$ cat src/rtl/bcd_updown_counter_scan.sv
// Multi-digit modulo-N BCD up/down counter stepped by a debounced
// button, with range-checked load and a multiplexed 7-segment scan.
//
// Ports:
//   clk       system clock, rising edge
//   rst       asynchronous active-low reset
//   btn       raw push-button, idle high, pressed low
//   en        1 = accept steps
//   dir       1 = count up, 0 = count down
//   load_n    synchronous active-low load strobe
//   load_val  BCD load value, digit 0 in [3:0]
//   count     current BCD count
//   btn_pulse one-cycle accepted-press pulse
//   carry     one-cycle wrap pulse
//   load_err  one-cycle rejected-load pulse
//   dig_sel   one-hot active-low digit enable
//   seg_led   segments of the selected digit, [6:0] = g..a
module bcd_updown_counter_scan #(
  parameter int DIGITS     = 2,
  parameter int MODULUS    = 60,
  parameter int DEB_CYCLES = 240000,
  parameter int SCAN_DIV   = 12000
) (
  input  logic                clk,
  input  logic                rst,
  input  logic                btn,
  input  logic                en,
  input  logic                dir,
  input  logic                load_n,
  input  logic [4*DIGITS-1:0] load_val,
  output logic [4*DIGITS-1:0] count,
  output logic                btn_pulse,
  output logic                carry,
  output logic                load_err,
  output logic [DIGITS-1:0]   dig_sel,
  output logic [8:0]          seg_led
);

  localparam int W  = 4 * DIGITS;
  localparam int DW =
    (DEB_CYCLES > 1) ? $clog2(DEB_CYCLES) : 1;
  localparam int SW =
    (SCAN_DIV > 1) ? $clog2(SCAN_DIV) : 1;
  localparam int IW =
    (DIGITS > 1) ? $clog2(DIGITS) : 1;

  localparam logic [DW-1:0] DEB_LAST =
    DW'(DEB_CYCLES - 1);
  localparam logic [SW-1:0] SCAN_LAST =
    SW'(SCAN_DIV - 1);
  localparam logic [IW-1:0] IDX_LAST =
    IW'(DIGITS - 1);

  function automatic logic [W-1:0] to_bcd(
    input int v
  );
    logic [W-1:0] r;
    int t;
    r = '0;
    t = v;
    for (int i = 0; i < DIGITS; i++) begin
      r[4*i +: 4] = 4'(t % 10);
      t = t / 10;
    end
    return r;
  endfunction

  // With every digit <= 9, packed BCD orders like
  // binary, so range checks are plain compares.
  localparam logic [W-1:0] MAX_BCD =
    to_bcd(MODULUS - 1);

  function automatic logic all_bcd(
    input logic [W-1:0] v
  );
    logic ok;
    ok = 1'b1;
    for (int i = 0; i < DIGITS; i++) begin
      if (v[4*i +: 4] > 4'd9) ok = 1'b0;
    end
    return ok;
  endfunction

  function automatic logic [W-1:0] bcd_inc(
    input logic [W-1:0] v
  );
    logic [W-1:0] r;
    logic         c;
    r = v;
    c = 1'b1;
    for (int i = 0; i < DIGITS; i++) begin
      if (c) begin
        if (v[4*i +: 4] == 4'd9) begin
          r[4*i +: 4] = 4'd0;
        end else begin
          r[4*i +: 4] = v[4*i +: 4] + 4'd1;
          c = 1'b0;
        end
      end
    end
    return r;
  endfunction

  function automatic logic [W-1:0] bcd_dec(
    input logic [W-1:0] v
  );
    logic [W-1:0] r;
    logic         b;
    r = v;
    b = 1'b1;
    for (int i = 0; i < DIGITS; i++) begin
      if (b) begin
        if (v[4*i +: 4] == 4'd0) begin
          r[4*i +: 4] = 4'd9;
        end else begin
          r[4*i +: 4] = v[4*i +: 4] - 4'd1;
          b = 1'b0;
        end
      end
    end
    return r;
  endfunction

  function automatic logic [6:0] seg7(
    input logic [3:0] d
  );
    logic [6:0] s;
    unique case (d)
      4'd0:    s = 7'h3f;
      4'd1:    s = 7'h06;
      4'd2:    s = 7'h5b;
      4'd3:    s = 7'h4f;
      4'd4:    s = 7'h66;
      4'd5:    s = 7'h6d;
      4'd6:    s = 7'h7d;
      4'd7:    s = 7'h07;
      4'd8:    s = 7'h7f;
      4'd9:    s = 7'h6f;
      default: s = 7'h00;
    endcase
    return s;
  endfunction

  // Debounce
  logic          sync1_q, sync2_q;
  logic          stable_q, stable_dly_q;
  logic [DW-1:0] deb_cnt_q;
  logic          pulse_q;

  always_ff @(posedge clk or negedge rst) begin
    if (!rst) begin
      sync1_q      <= 1'b1;
      sync2_q      <= 1'b1;
      stable_q     <= 1'b1;
      stable_dly_q <= 1'b1;
      deb_cnt_q    <= '0;
      pulse_q      <= 1'b0;
    end else begin
      sync1_q      <= btn;
      sync2_q      <= sync1_q;
      stable_dly_q <= stable_q;
      pulse_q      <= stable_dly_q & ~stable_q;
      if (sync2_q == stable_q) begin
        deb_cnt_q <= '0;
      end else if (deb_cnt_q == DEB_LAST) begin
        stable_q  <= sync2_q;
        deb_cnt_q <= '0;
      end else begin
        deb_cnt_q <= deb_cnt_q + DW'(1);
      end
    end
  end

  // Counter
  logic [W-1:0] count_q, count_d;
  logic         carry_q, carry_d;
  logic         err_q, err_d;
  logic         step;

  assign step = load_n & pulse_q & en;

  always_comb begin
    count_d = count_q;
    carry_d = 1'b0;
    err_d   = 1'b0;
    unique case (1'b1)
      !load_n: begin
        if (all_bcd(load_val) &&
            load_val <= MAX_BCD) begin
          count_d = load_val;
        end else begin
          count_d = '0;
          err_d   = 1'b1;
        end
      end
      step && dir: begin
        if (count_q == MAX_BCD) begin
          count_d = '0;
          carry_d = 1'b1;
        end else begin
          count_d = bcd_inc(count_q);
        end
      end
      step && !dir: begin
        if (count_q == '0) begin
          count_d = MAX_BCD;
          carry_d = 1'b1;
        end else begin
          count_d = bcd_dec(count_q);
        end
      end
      default: ;
    endcase
  end

  always_ff @(posedge clk or negedge rst) begin
    if (!rst) begin
      count_q <= '0;
      carry_q <= 1'b0;
      err_q   <= 1'b0;
    end else begin
      count_q <= count_d;
      carry_q <= carry_d;
      err_q   <= err_d;
    end
  end

  // Scan
  logic [SW-1:0] scan_cnt_q, scan_cnt_d;
  logic [IW-1:0] idx_q, idx_d;
  logic [3:0]    cur_dig;
  logic [8:0]    seg_q, seg_d;

  always_comb begin
    scan_cnt_d = scan_cnt_q + SW'(1);
    idx_d      = idx_q;
    if (scan_cnt_q == SCAN_LAST) begin
      scan_cnt_d = '0;
      if (idx_q == IDX_LAST) idx_d = '0;
      else idx_d = idx_q + IW'(1);
    end
  end

  // Segments come from next-state index and count so
  // they line up with dig_sel and the new count.
  always_comb begin
    cur_dig = 4'd0;
    for (int i = 0; i < DIGITS; i++) begin
      if (idx_d == IW'(i)) begin
        cur_dig = count_d[4*i +: 4];
      end
    end
    seg_d = {2'b00, seg7(cur_dig)};
  end

  always_ff @(posedge clk or negedge rst) begin
    if (!rst) begin
      scan_cnt_q <= '0;
      idx_q      <= '0;
      seg_q      <= 9'h03f;
    end else begin
      scan_cnt_q <= scan_cnt_d;
      idx_q      <= idx_d;
      seg_q      <= seg_d;
    end
  end

  always_comb begin
    dig_sel = '1;
    for (int i = 0; i < DIGITS; i++) begin
      if (idx_q == IW'(i)) dig_sel[i] = 1'b0;
    end
  end

  assign count     = count_q;
  assign btn_pulse = pulse_q;
  assign carry     = carry_q;
  assign load_err  = err_q;
  assign seg_led   = seg_q;

endmodule

$ cat config.mk
export PLATFORM = ihp-sg13g2
export DESIGN_NAME = bcd_updown_counter_scan
export DESIGN_NICKNAME = d
export VERILOG_FILES = /design/src/rtl/bcd_updown_counter_scan.sv
export SDC_FILE = /design/constraint.sdc
export NUM_CORES = 1
export LEC_CHECK = 0
export CELL_PAD_IN_SITES_DETAIL_PLACEMENT = 1
export CELL_PAD_IN_SITES_GLOBAL_PLACEMENT = 2
export CORE_MARGIN = 20
export CORE_UTILIZATION = 35
export CTS_BUF_LIST = sg13g2_buf_4 sg13g2_buf_8
export DETAILED_ROUTE_END_ITERATION = 12
export DONT_BUFFER_PORTS = 1
export PLACE_DENSITY = 0.7
export RECOVER_POWER = 50
export SETUP_SLACK_MARGIN = 0.1
export SLEW_MARGIN = 5
export SYNTH_ARGS = -nofsm -noshare
export SYNTH_HDL_FRONTEND = slang
export SYNTH_SLANG_ARGS = --single-unit
$ cat constraint.sdc
create_clock -name clk -period 4.3 [get_ports clk]
set_input_delay 0.43 -clock clk [delete_from_list [all_inputs] [get_ports clk]]
set_output_delay 0.43 -clock clk [all_outputs]
set_load 0.03 [all_outputs]
* Yosys cells after proc, flatten, opt, wreduce, memory -nomap -nowiden
Memory sizes are Yosys's and may differ from the RTL's. A register that Yosys moved wholly into a read port is not among the register bits.
Cells that the tools add are included.
** Storage, ports and cells
- Flip-flop bits (word level) :: 48
- Bits in latches :: 0
- Memory bits (writable) :: 0
- ROM bits :: 112
- Bits of input ports :: 14
- Output and inout port bits :: 22
- Word-level logic and storage cells :: 76
- Memories :: 1
** Cells by class
- Add/subtract/negate cells :: 7
- $mul :: 0
- Div/mod/pow operators :: 0
- Magnitude comparators :: 3
- Eq/ne operators :: 6
- Shift operators :: 0
- Multiplexer cells :: 33
- Bitwise gates (word level) :: 5
- Reduce and logical (&&, ||, !) cells :: 10
** Memory list
- (name not given) :: depth 16, bits a word 7, rd ports 1, clocked after Yosys merged registers in 1, write ports 0, RTL line 128 : unique case (d)
** Operators by type and width (count)
- $mux 18 :: 2
- $mux 8 :: 4
- $mux 4 :: 7
- $pmux 8 s3 :: 1
- $add 18x1->18 const B :: 1
- $eq 18x18->1 const B :: 1
- $mux 1 :: 17
- $add 14x1->14 const B :: 1
- $eq 14x14->1 const B :: 1
- $mux 14 :: 1
- $add 4x1->4 const B :: 2
- $eq 4x4->1 const B :: 2
- $eq 8x7->1 const B :: 1
- $gt 4x4->1 const B :: 2
- $le 8x7->1 const B :: 1
- $logic_not 4->1 :: 2
- $logic_not 8->1 :: 1
- $sub 4x1->4 const B :: 2
- $and 1x1->1 :: 3
- $logic_and 1x1->1 :: 3
- $logic_not 1->1 :: 3
- $not 1->1 :: 2
- $pmux 1 s2 :: 1
- $reduce_and 2->1 :: 1
- 2 further kinds :: 2

* Logic depth before layout (Yosys ltp)
Gate-level depths: netlist of the first run.
- Word-level depth :: 9
- Mapped depth :: 10
- Gate-level depth less buffers :: 8

* Least setup slack after synthesis of the first run
OpenSTA, ideal clock, no wires.
- Kind :: flip-flop to flip-flop
- Start point :: register scan_cnt_q[1]
- End point :: register seg_q[6] (netlist: seg_led[6])
- Arrival :: 1.508 ns
- Setup slack :: 2.674 ns
- Stages on the path, launching flop included :: 10
- Buffers on the path :: 2
- Cells stage by stage :: dfrbpq_1 > and4_1 > and2_2 > and4_1 > buf_8 > xnor2_1 > mux2_2 > buf_4 > o21ai_1 > and3_1
** Between the ends
- Cells in the longest elaborated chain, start to end :: 3
** Ends and longest elaborated chain
- start: declaration :: RTL line 229 : logic [SW-1:0] scan_cnt_q, scan_cnt_d;
- start signal: assignment :: RTL line 262 : scan_cnt_q <= scan_cnt_d;
- $eq 14x14->1 :: RTL line 237 : if (scan_cnt_q == SCAN_LAST) begin
- $mux 1 :: RTL line 237
- $mux 4 :: RTL line 249 : if (idx_d == IW'(i)) begin
- end: declaration :: RTL line 232 : logic [8:0] seg_q, seg_d;
No other way between the ends.
A chain may end at the register's enable or synchronous reset.

* Worst setup path in the final report of the first run
- Start point :: register scan_cnt_q[0]
- End point :: register seg_q[0] (netlist: seg_led[0])
The elaborated chain is that of the path after synthesis.

==> results_dict.tcl, run 1 <==
set metrics [dict create \
    die_height_um 163.8 \
    start_util_pct 35.94 \
    ys_types 32 \
    cp_slowest_cell "xnor2_1" \
    synth_area_mm2 0.005363 \
    yosys-top-cells-area "dfrbpq_1 (50%), nor2_1 (6.0%), xnor2_1 (5.7%)" \
    dpl_worst_slack_ns 2.450 \
    clock_latency_ns 0.23 \
    synth_xor_xnor_area_share_pct 9.743 \
    synth_comb_area_leader "simple AND/OR/NAND/NOR gates" \
    design_area_mm2 0.005431 \
    antenna_found_initial 0 \
    wl_metal3_um 3938 \
    netlist_top_cells_count "dfrbpq_1 (55), nor2_1 (44), inv_1 (28)" \
    cts.sinks 55 \
    row_count 32 \
    hold_path_class "register to register" \
    place_congestion 0.4651 \
    htreeDepth 3 \
    slew_violations 0 \
    cp-end-kind "register" \
    cts.clk_slew.worst_paths_ns 0.05 \
    worstMarginPinSlew_ns 0.3794 \
    crit_family "simple AND/OR/NAND/NOR gates" \
    cts-buffers-inserted 9 \
    metal2_length_um 5133 \
    place_area_mm2 0.005294 \
    grt_max_degree 56 \
    muxShareOfSynthArea_pct 3.282 \
    die-area_mm2 0.02683 \
    cpMostUsedCell "and4_1" \
    drt_first_pass_iters 4 \
    diodes 0 \
    rsz0062_at_grt "no" \
    setup_viol_count_final 0 \
    cp_num_buf_inv 1 \
    ant_nets 0 \
    area_growth_pct 1.252 \
    netlist_instances 324 \
    criticalPathCategory "register to register" \
    min_period_over_period_pct 42.63 \
    timing_hold_violations_final 0 \
    taps 0 \
    drive_gt1_share_pct 5.488 \
    maxSlewHeadroom_pct 84.87 \
    core_mm2 0.01492 \
    netlist.area_leader.share_pct 50.24 \
    portBuffers 0 \
    fin_setup_tns_ns 0 \
    peakVddDrop_mv 2.236 \
    crit_required_ns 4.41 \
    synth_compound_area_share_pct 6.864 \
    synthSimpleGateAreaFrac_pct 24.05 \
    max_clock_freq_ghz 0.5455 \
    drc_errors 0 \
    yosys.area.top_type "dfrbpq_1" \
    dp.cells 318 \
    yosysSeqAreaShare_pct 50.24 \
    p_total_uw 960.6 \
    cpPeakStageDelay_ns 0.28 \
    total_leakage_power_uw 0.5805 \
    power_density_mw_per_mm2 176.9 \
    synth_area_per_cell_um2 16.55 \
    final.setup_skew_ns 0.007213 \
    vias 2169 \
    cp-start-kind "register" \
    io_pins 36 \
    drv_fanout 0 \
    dpl.hpwl_um 6736 \
    status "completed" \
    min_period_ns 1.833 \
    ys.flop_type "dfrbpq_1" \
    via_per_inst 6.613 \
    track_usage_pct 4.904 \
    totalWireLength_um 9178 \
    layoutNonFillerInstCount 328 \
    gr-total-overflow 0 \
    ys_warn_count 1 \
    crit_fanout 8 \
    wire_per_inst_um 27.98 \
    ys_seq_elements 55 \
    grt_first_pass_wirelength_um 15070 \
    synth.most_common_cell "dfrbpq_1" \
    finalNetCount 343 \
    drt_iter0_markers 105 \
    cts_tree "built" \
    post_cts_resize_count 0 \
    cts_max_path_buffers 2 \
    grt_pass1_vias 2375 \
    path_cells "and4_1, and2_2, and4_1, xnor2_1, mux2_2, buf_1, a21o_1, a22oi_1" \
    drv_cap 0 \
    cts_setup_buffers 0 \
    die_w_um 163.8 \
    cts_hold_buf 0 \
    route.metal4.wl_um 105 \
    cts_root_buf "buf_4" \
    cp.arrival_ns 1.94 \
    setup_ws_ns 2.467 \
]
[layout by cell type (no fill, tap or decap), types with 11 or more instances in the layout]
master	n
dfrbpq_1	55
inv_1	29
nand2_1	18
nand3_1	15
nand4_1	13
nor2_1	44
nor3_1	11
o21ai_1	12
xnor2_1	21
xor2_1	15
[report_power, final]
group	switching, uW	internal, uW
registers	12.6	705
logic	38.8	21.4
clock network	105	78.0
[cell families (layout without fill, tap and decap cells)]
group | after synthesis | after routing
AO/OA/AOI/OAI | 35 | 35
buffers and inverters | 45 | 48
XOR/XNOR | 36 | 36
other | 1 | 2
AND/OR/NAND/NOR | 143 | 143
flip-flops | 55 | 55
multiplexers | 9 | 9
[area by class of cell]
| class | instances | area [um^2] |
|---|---|---|
| fill | 1058 | 9491 |
| sequential | 55 | 2694 |
| multi-input combinational | 223 | 2357 |
| inverter | 29 | 163.3 |
| clock buffer | 9 | 130.6 |
| timing repair buffer | 9 | 65.32 |
| tie | 2 | 14.52 |
| clock inverter | 1 | 5.443 |
[sequential cells by signal, indices dropped and copies added, names as in the netlist]
register	flops
btn_pulse	1
carry	1
count	8
deb_cnt_q	18
idx_q	1
load_err	1
scan_cnt_q	14
seg_led	7
stable_dly_q	1
stable_q	1
sync1_q	1
sync2_q	1
[path summary, 6_finish.rpt]
path,slack [ns],start,end,cells past startpoint
max in group asynchronous,3.96,rst,count[6],0
worst min-delay path,0.20,sync1_q,sync2_q,0
worst min register to register,0.20,sync1_q,sync2_q,0
worst max register to register,2.47,scan_cnt_q[0],seg_led[0],8
worst max-delay path,2.47,scan_cnt_q[0],seg_led[0],8
min in group asynchronous,0.30,rst,deb_cnt_q[1],0
[metrics by stage]
| stage | utilization, % | hold WS [ns] |
|---|---|---|
| after CTS | 36.39 | 0.2011 |
| after global placement | 35.48 | 0.1844 |
| after global routing | 36.39 | 0.2045 |
| after detailed placement | 35.48 | 0.1865 |
| after floorplan | - | 0.1836 |
| final | 36.39 | 0.1986 |
[metal layers]
| layer | global-route usage, % | part of all wire [%] |
|---|---|---|
| Metal4 | 0 | 1.1 |
| Metal2 | 12.69 | 56 |
| Metal3 | 7.527 | 43 |
| Metal5 | 0 | 0 |
Note: power is estimated with default switching activity, not from simulation.
==> inputs of run 2 (changes only) <==
==> constraint.sdc (replaced) <==
create_clock -name clk -period 1.85 [get_ports clk]
set_input_delay 0.185 -clock clk [delete_from_list [all_inputs] [get_ports clk]]
set_output_delay 0.185 -clock clk [all_outputs]
set_load 0.03 [all_outputs]
==> run 2 against run 1 <==
  * Largest power group unchanged
  * Routed wire length rose by 0.75%
  * Global-route usage is 0.060 points higher
  * Critical path depth increased by 1
  * Worst setup slack got worse by 2.2 ns
==> results_dict.tcl, run 2 (synthesized netlist as in run 1, its figures left out) <==
set metrics [dict create \
    antenna_found_initial 0 \
    fill_cells 1038 \
    cts-buffers-inserted 9 \
    ant_nets 0 \
    hold_path_class "input port to asynchronous set/reset pin" \
    multi_input_area_mm2 0.002357 \
    die_height_um 163.8 \
    power_density_mw_per_mm2 404.3 \
    wire_per_inst_um 27.20 \
    fin_setup_tns_ns 0 \
    dpl.hpwl_um 6780 \
    drt_first_pass_iters 4 \
    slew_violations 0 \
    mostFrequentLayoutCells "dfrbpq_1 (53), nor2_1 (44), inv_1 (29)" \
    drv_cap 0 \
    gr-total-overflow 0 \
    setup_viol_count_final 0 \
    place_congestion 0.4674 \
    internal_power_uw 1874 \
    cts_max_path_buffers 2 \
    p_sw_uw 366.7 \
    diodes 0 \
    cts_tree "built" \
    whs_ns 0.04722 \
    max_clock_freq_ghz 0.6196 \
    final_common_cell "dfrbpq_1" \
    cts.sinks 55 \
    crit_fanout 8 \
    largest_reg_flops 18 \
    cts.clk_slew.worst_paths_ns 0.05 \
    rsz0062_at_grt "no" \
    vias 2188 \
    criticalPathCategory "register to register" \
    swShare_pct 16.36 \
    row_count 32 \
    core_mm2 0.01492 \
    grt_first_pass_wirelength_um 15100 \
    status "completed" \
    totalWireLength_um 9247 \
    route.metal4.wl_um 102 \
    die-area_mm2 0.02683 \
    regArea_mm2 0.002698 \
    clock_latency_ns 0.24 \
    grt_max_degree 56 \
    worstMarginPinSlew_ns 0.2813 \
    metal2_length_um 5321 \
    p_comb_share_pct 6.5 \
    maxSlewHeadroom_pct 88.78 \
    drc_errors 0 \
    total_leakage_power_uw 0.5795 \
    cp-start-kind "register" \
    finalNetCount 355 \
    htreeDepth 3 \
    start_util_pct 35.94 \
    track_usage_pct 4.964 \
    crit_required_ns 1.96 \
    p_seq_share_pct 74.4 \
    largest-register "deb_cnt_q" \
    drive_gt1_share_pct 6.471 \
    io_pins 36 \
    wl_metal3_um 3823 \
    grt_pass1_vias 2405 \
    min_period_over_period_pct 87.24 \
    die_w_um 163.8 \
    cp.arrival_ns 1.72 \
    area_growth_pct 3.349 \
    power_frac_clock_pct 19.1 \
    peakVddDrop_mv 4.747 \
    taps 0 \
    min_period_ns 1.614 \
    drv_fanout 0 \
    timing_hold_violations_final 0 \
    portBuffers 0 \
    final.setup_skew_ns 0.007156 \
    cts_root_buf "buf_4" \
    drt_iter0_markers 114 \
    via_per_inst 6.435 \
    rrSetupSlack_ns 0.24 \
    cp-end-kind "register" \
]
## run 2: cell count changes in the layout (fill, tap and decap cells not counted), sizes merged
cell and change:
buf +10, dlygate4sd3 +2
## run 2: final cells by class
type | instances | share of cell area, %
repair buffers | 21 | 3.142
clock inverters | 1 | 0.09820
tie cells | 2 | 0.2619
flip-flops and latches | 55 | 48.67
multi-input cells | 223 | 42.52
inverters | 29 | 2.946
clock buffers | 9 | 2.357
## run 2: final timing paths
| path | startpoint | endpoint | depth (start not counted) |
|---|---|---|---|
| setup / recovery | scan_cnt_q[0] | seg_led[3] | 9 |
| setup reg to reg | scan_cnt_q[0] | seg_led[3] | 9 |
| max in group asynchronous | rst | scan_cnt_q[7] | 0 |
| min in group clk | load_val[0] | count[0] | 2 |
| hold / removal | rst | deb_cnt_q[4] | 0 |
| hold reg to reg | sync1_q | sync2_q | 0 |
## run 2: worst max-delay path, stage by stage (launching register included)
cell	delay [ns]
dfrbpq_1	0.23
and4_1	0.17
and2_2	0.14
and4_1	0.18
xnor2_1	0.12
buf_2	0.14
inv_4	0.04
mux2_2	0.19
o21ai_1	0.13
nand4_1	0.13
## run 2: what timing repair did
action                     in CTS  in global routing
resized for setup               0                  3
hold endpoints to repair        2                  0
setup buffers                   0                  2
setup endpoints to repair       0                  6
hold buffers                    2                  0
## run 2: routing by layer
layer   GRT usage, %  part of all wire, %  up-vias
Metal1             -                    -     1159
Metal2         12.96                   58     1013
Metal3         7.382                   41       16
Metal4        0.1886                  1.1        0
Metal5             0                    0        -
## run 2: power by group through the flow
stage | clock network, uW | logic, uW | registers, uW
after floorplan | 0 | 117 | 1690
after global placement | 0 | 144 | 1690
after detailed placement | 0 | 144 | 1690
after CTS | 452 | 148 | 1670
after global routing | 497 | 164 | 1670
final | 428 | 146 | 1670
## run 2: through the flow
| stage | setup WS (ns) | power (uW) | cells | utilization [%] | cell area, um^2 |
|---|---|---|---|---|---|
| 2_1_floorplan | 0.2239 | 1803 | 325 | - | 5371 |
| 3_3_place_gp | 0.2164 | 1833 | 326 | 35.87 | 5352 |
| 6_report | 0.2361 | 2241 | 340 | 37.15 | 5543 |
| 3_5_place_dp | 0.1593 | 1833 | 326 | 35.87 | 5352 |
| 4_1_cts | 0.1481 | 2265 | 338 | 37.00 | 5521 |
| 5_1_grt | 0.09010 | 2328 | 340 | 37.15 | 5543 |
==> inputs of run 3 (changes only) <==
--- a/config.mk
+++ b/config.mk
@@ -6,13 +6,13 @@
 export NUM_CORES = 1
 export LEC_CHECK = 0
 export CELL_PAD_IN_SITES_DETAIL_PLACEMENT = 1
-export CELL_PAD_IN_SITES_GLOBAL_PLACEMENT = 2
+export CELL_PAD_IN_SITES_GLOBAL_PLACEMENT = 1
 export CORE_MARGIN = 20
 export CORE_UTILIZATION = 35
 export CTS_BUF_LIST = sg13g2_buf_4 sg13g2_buf_8
 export DETAILED_ROUTE_END_ITERATION = 12
 export DONT_BUFFER_PORTS = 1
-export PLACE_DENSITY = 0.7
+export PLACE_DENSITY = 0.6
 export RECOVER_POWER = 50
 export SETUP_SLACK_MARGIN = 0.1
 export SLEW_MARGIN = 5
==> run 3 against run 2 <==
  * Sequential share of layout area hardly changed
  * Maximum frequency is 0.40% lower
  * Non-clock buffer count stayed put
==> results_dict.tcl, run 3 (synthesized netlist as in run 1, its figures left out) <==
set metrics [dict create \
    crit_fanout 7 \
    taps 0 \
    final_common_cell "dfrbpq_1" \
    grt_first_pass_wirelength_um 15170 \
    track_usage_pct 4.971 \
    ant_nets 0 \
    via_per_inst 6.524 \
    grt_pass1_vias 2371 \
    cts-buffers-inserted 9 \
    slew_violations 0 \
    post_cts_resize_count 0 \
    power_density_mw_per_mm2 405.2 \
    core_mm2 0.01492 \
    largest-register "deb_cnt_q" \
    maxSlewHeadroom_pct 89.99 \
    mostFrequentLayoutCells "dfrbpq_1 (55), nor2_1 (44), inv_1 (29)" \
    final.setup_skew_ns 0.004577 \
    internal_power_uw 1873 \
    cts.sinks 55 \
    vias 2218 \
    clock_latency_ns 0.23 \
    drive_gt1_share_pct 5.882 \
    fin_setup_tns_ns 0 \
    whs_ns 0.05513 \
    p_total_uw 2245 \
    dpl.hpwl_um 6912 \
    finish.utilization_pct 37.12 \
    cts_max_path_buffers 2 \
    die-area_mm2 0.02683 \
    p_comb_share_pct 6.7 \
    power_frac_clock_pct 19.3 \
    diodes 0 \
    total_leakage_power_uw 0.5742 \
    drt_iter0_markers 124 \
    wire_per_inst_um 27.27 \
    largest_reg_flops 18 \
    cp-end-kind "register" \
    min_period_ns 1.620 \
    setup_viol_count_final 0 \
    min_period_over_period_pct 87.59 \
    max_clock_freq_ghz 0.6172 \
    crit_required_ns 1.96 \
    cp.arrival_ns 1.73 \
    cts.clk_slew.worst_paths_ns 0.05 \
    area_growth_pct 3.281 \
    portBuffers 0 \
    place_congestion 0.4779 \
    criticalPathCategory "register to register" \
    setup_ws_ns 0.2297 \
    cts_root_buf "buf_4" \
    swShare_pct 16.53 \
    worstMarginPinSlew_ns 0.2510 \
    cts_tree "built" \
    metal2_length_um 5295 \
    hold_path_class "input port to asynchronous set/reset pin" \
    dpl_worst_slack_ns 0.1664 \
    status "completed" \
    finalNetCount 355 \
    drv_cap 0 \
    timing_hold_violations_final 0 \
    route.metal4.wl_um 104 \
    io_pins 36 \
    grt_max_degree 56 \
    gr-total-overflow 0 \
    drv_fanout 0 \
    die_w_um 163.8 \
    cp-start-kind "register" \
    drt_first_pass_iters 4 \
    htreeDepth 3 \
    start_util_pct 35.94 \
    totalWireLength_um 9273 \
    row_count 32 \
    peakVddDrop_mv 3.150 \
    wl_metal3_um 3866 \
    p_seq_share_pct 74.1 \
    die_height_um 163.8 \
    p_sw_uw 371.0 \
    rsz0062_at_grt "no" \
    drc_errors 0 \
    antenna_found_initial 0 \
]
run 3: cell types whose count changed in the layout (fill, tap and decap cells not counted):
cell and delta:
dfrbpq_2 -2, dfrbpq_1 +2
run 3: worst paths after layout:
path / start / endpoint / slack, ns / cells past startpoint
worst max-delay path: scan_cnt_q[0] / seg_led[3] / 0.23 / 9
worst min-delay path: rst / deb_cnt_q[4] / 0.06 / 0
worst max register to register: scan_cnt_q[0] / seg_led[3] / 0.23 / 9
worst min register to register: sync1_q / sync2_q / 0.20 / 0
max in group asynchronous: rst / seg_led[3] / 1.75 / 0
min in group clk: load_val[0] / count[0] / 0.14 / 2
run 3: what timing repair did:
item,CTS,global route
endpoints found under the hold margin,2,0
endpoints found under the setup margin,0,5
hold buffers,2,0
setup buffers,0,2
run 3: layer usage:
layer	part of all wire, %	track usage [%]
Metal5	0.065	0
Metal3	42	7.329
Metal2	57	13.25
Metal4	1.1	0
run 3: per-stage QoR:
stage	cell area [um^2]	cells
after CTS	5523	338
after floorplan	5371	325
final	5539	340
after detailed placement	5354	326
after global routing	5539	340
after global placement	5354	326
run 3: cell type report:
cell class | count | area [um^2]
fill | 1059 | 9382
tie | 2 | 14.52
clock buffer | 9 | 130.6
multi-input combinational | 223 | 2357
clock inverter | 1 | 5.443
sequential | 55 | 2694
inverter | 29 | 163.3
timing repair buffer | 21 | 174.2
run 3: power by group through the flow:
stage	registers (uW)	logic (uW)	clock network [uW]
final	1660	150	433
after global routing	1660	168	491
after CTS	1660	152	456
after detailed placement	1680	149	0
after global placement	1680	148	0
after floorplan	1690	117	0
run 3: worst max-delay path: stages, from the launching register on:
cell and delay, ns:
dfrbpq_1 0.24, and4_1 0.18, and2_2 0.14, and4_1 0.19, xnor2_1 0.10, buf_2 0.13, mux2_2 0.23, buf_1 0.12
nand3_1 0.07, nand4_1 0.11
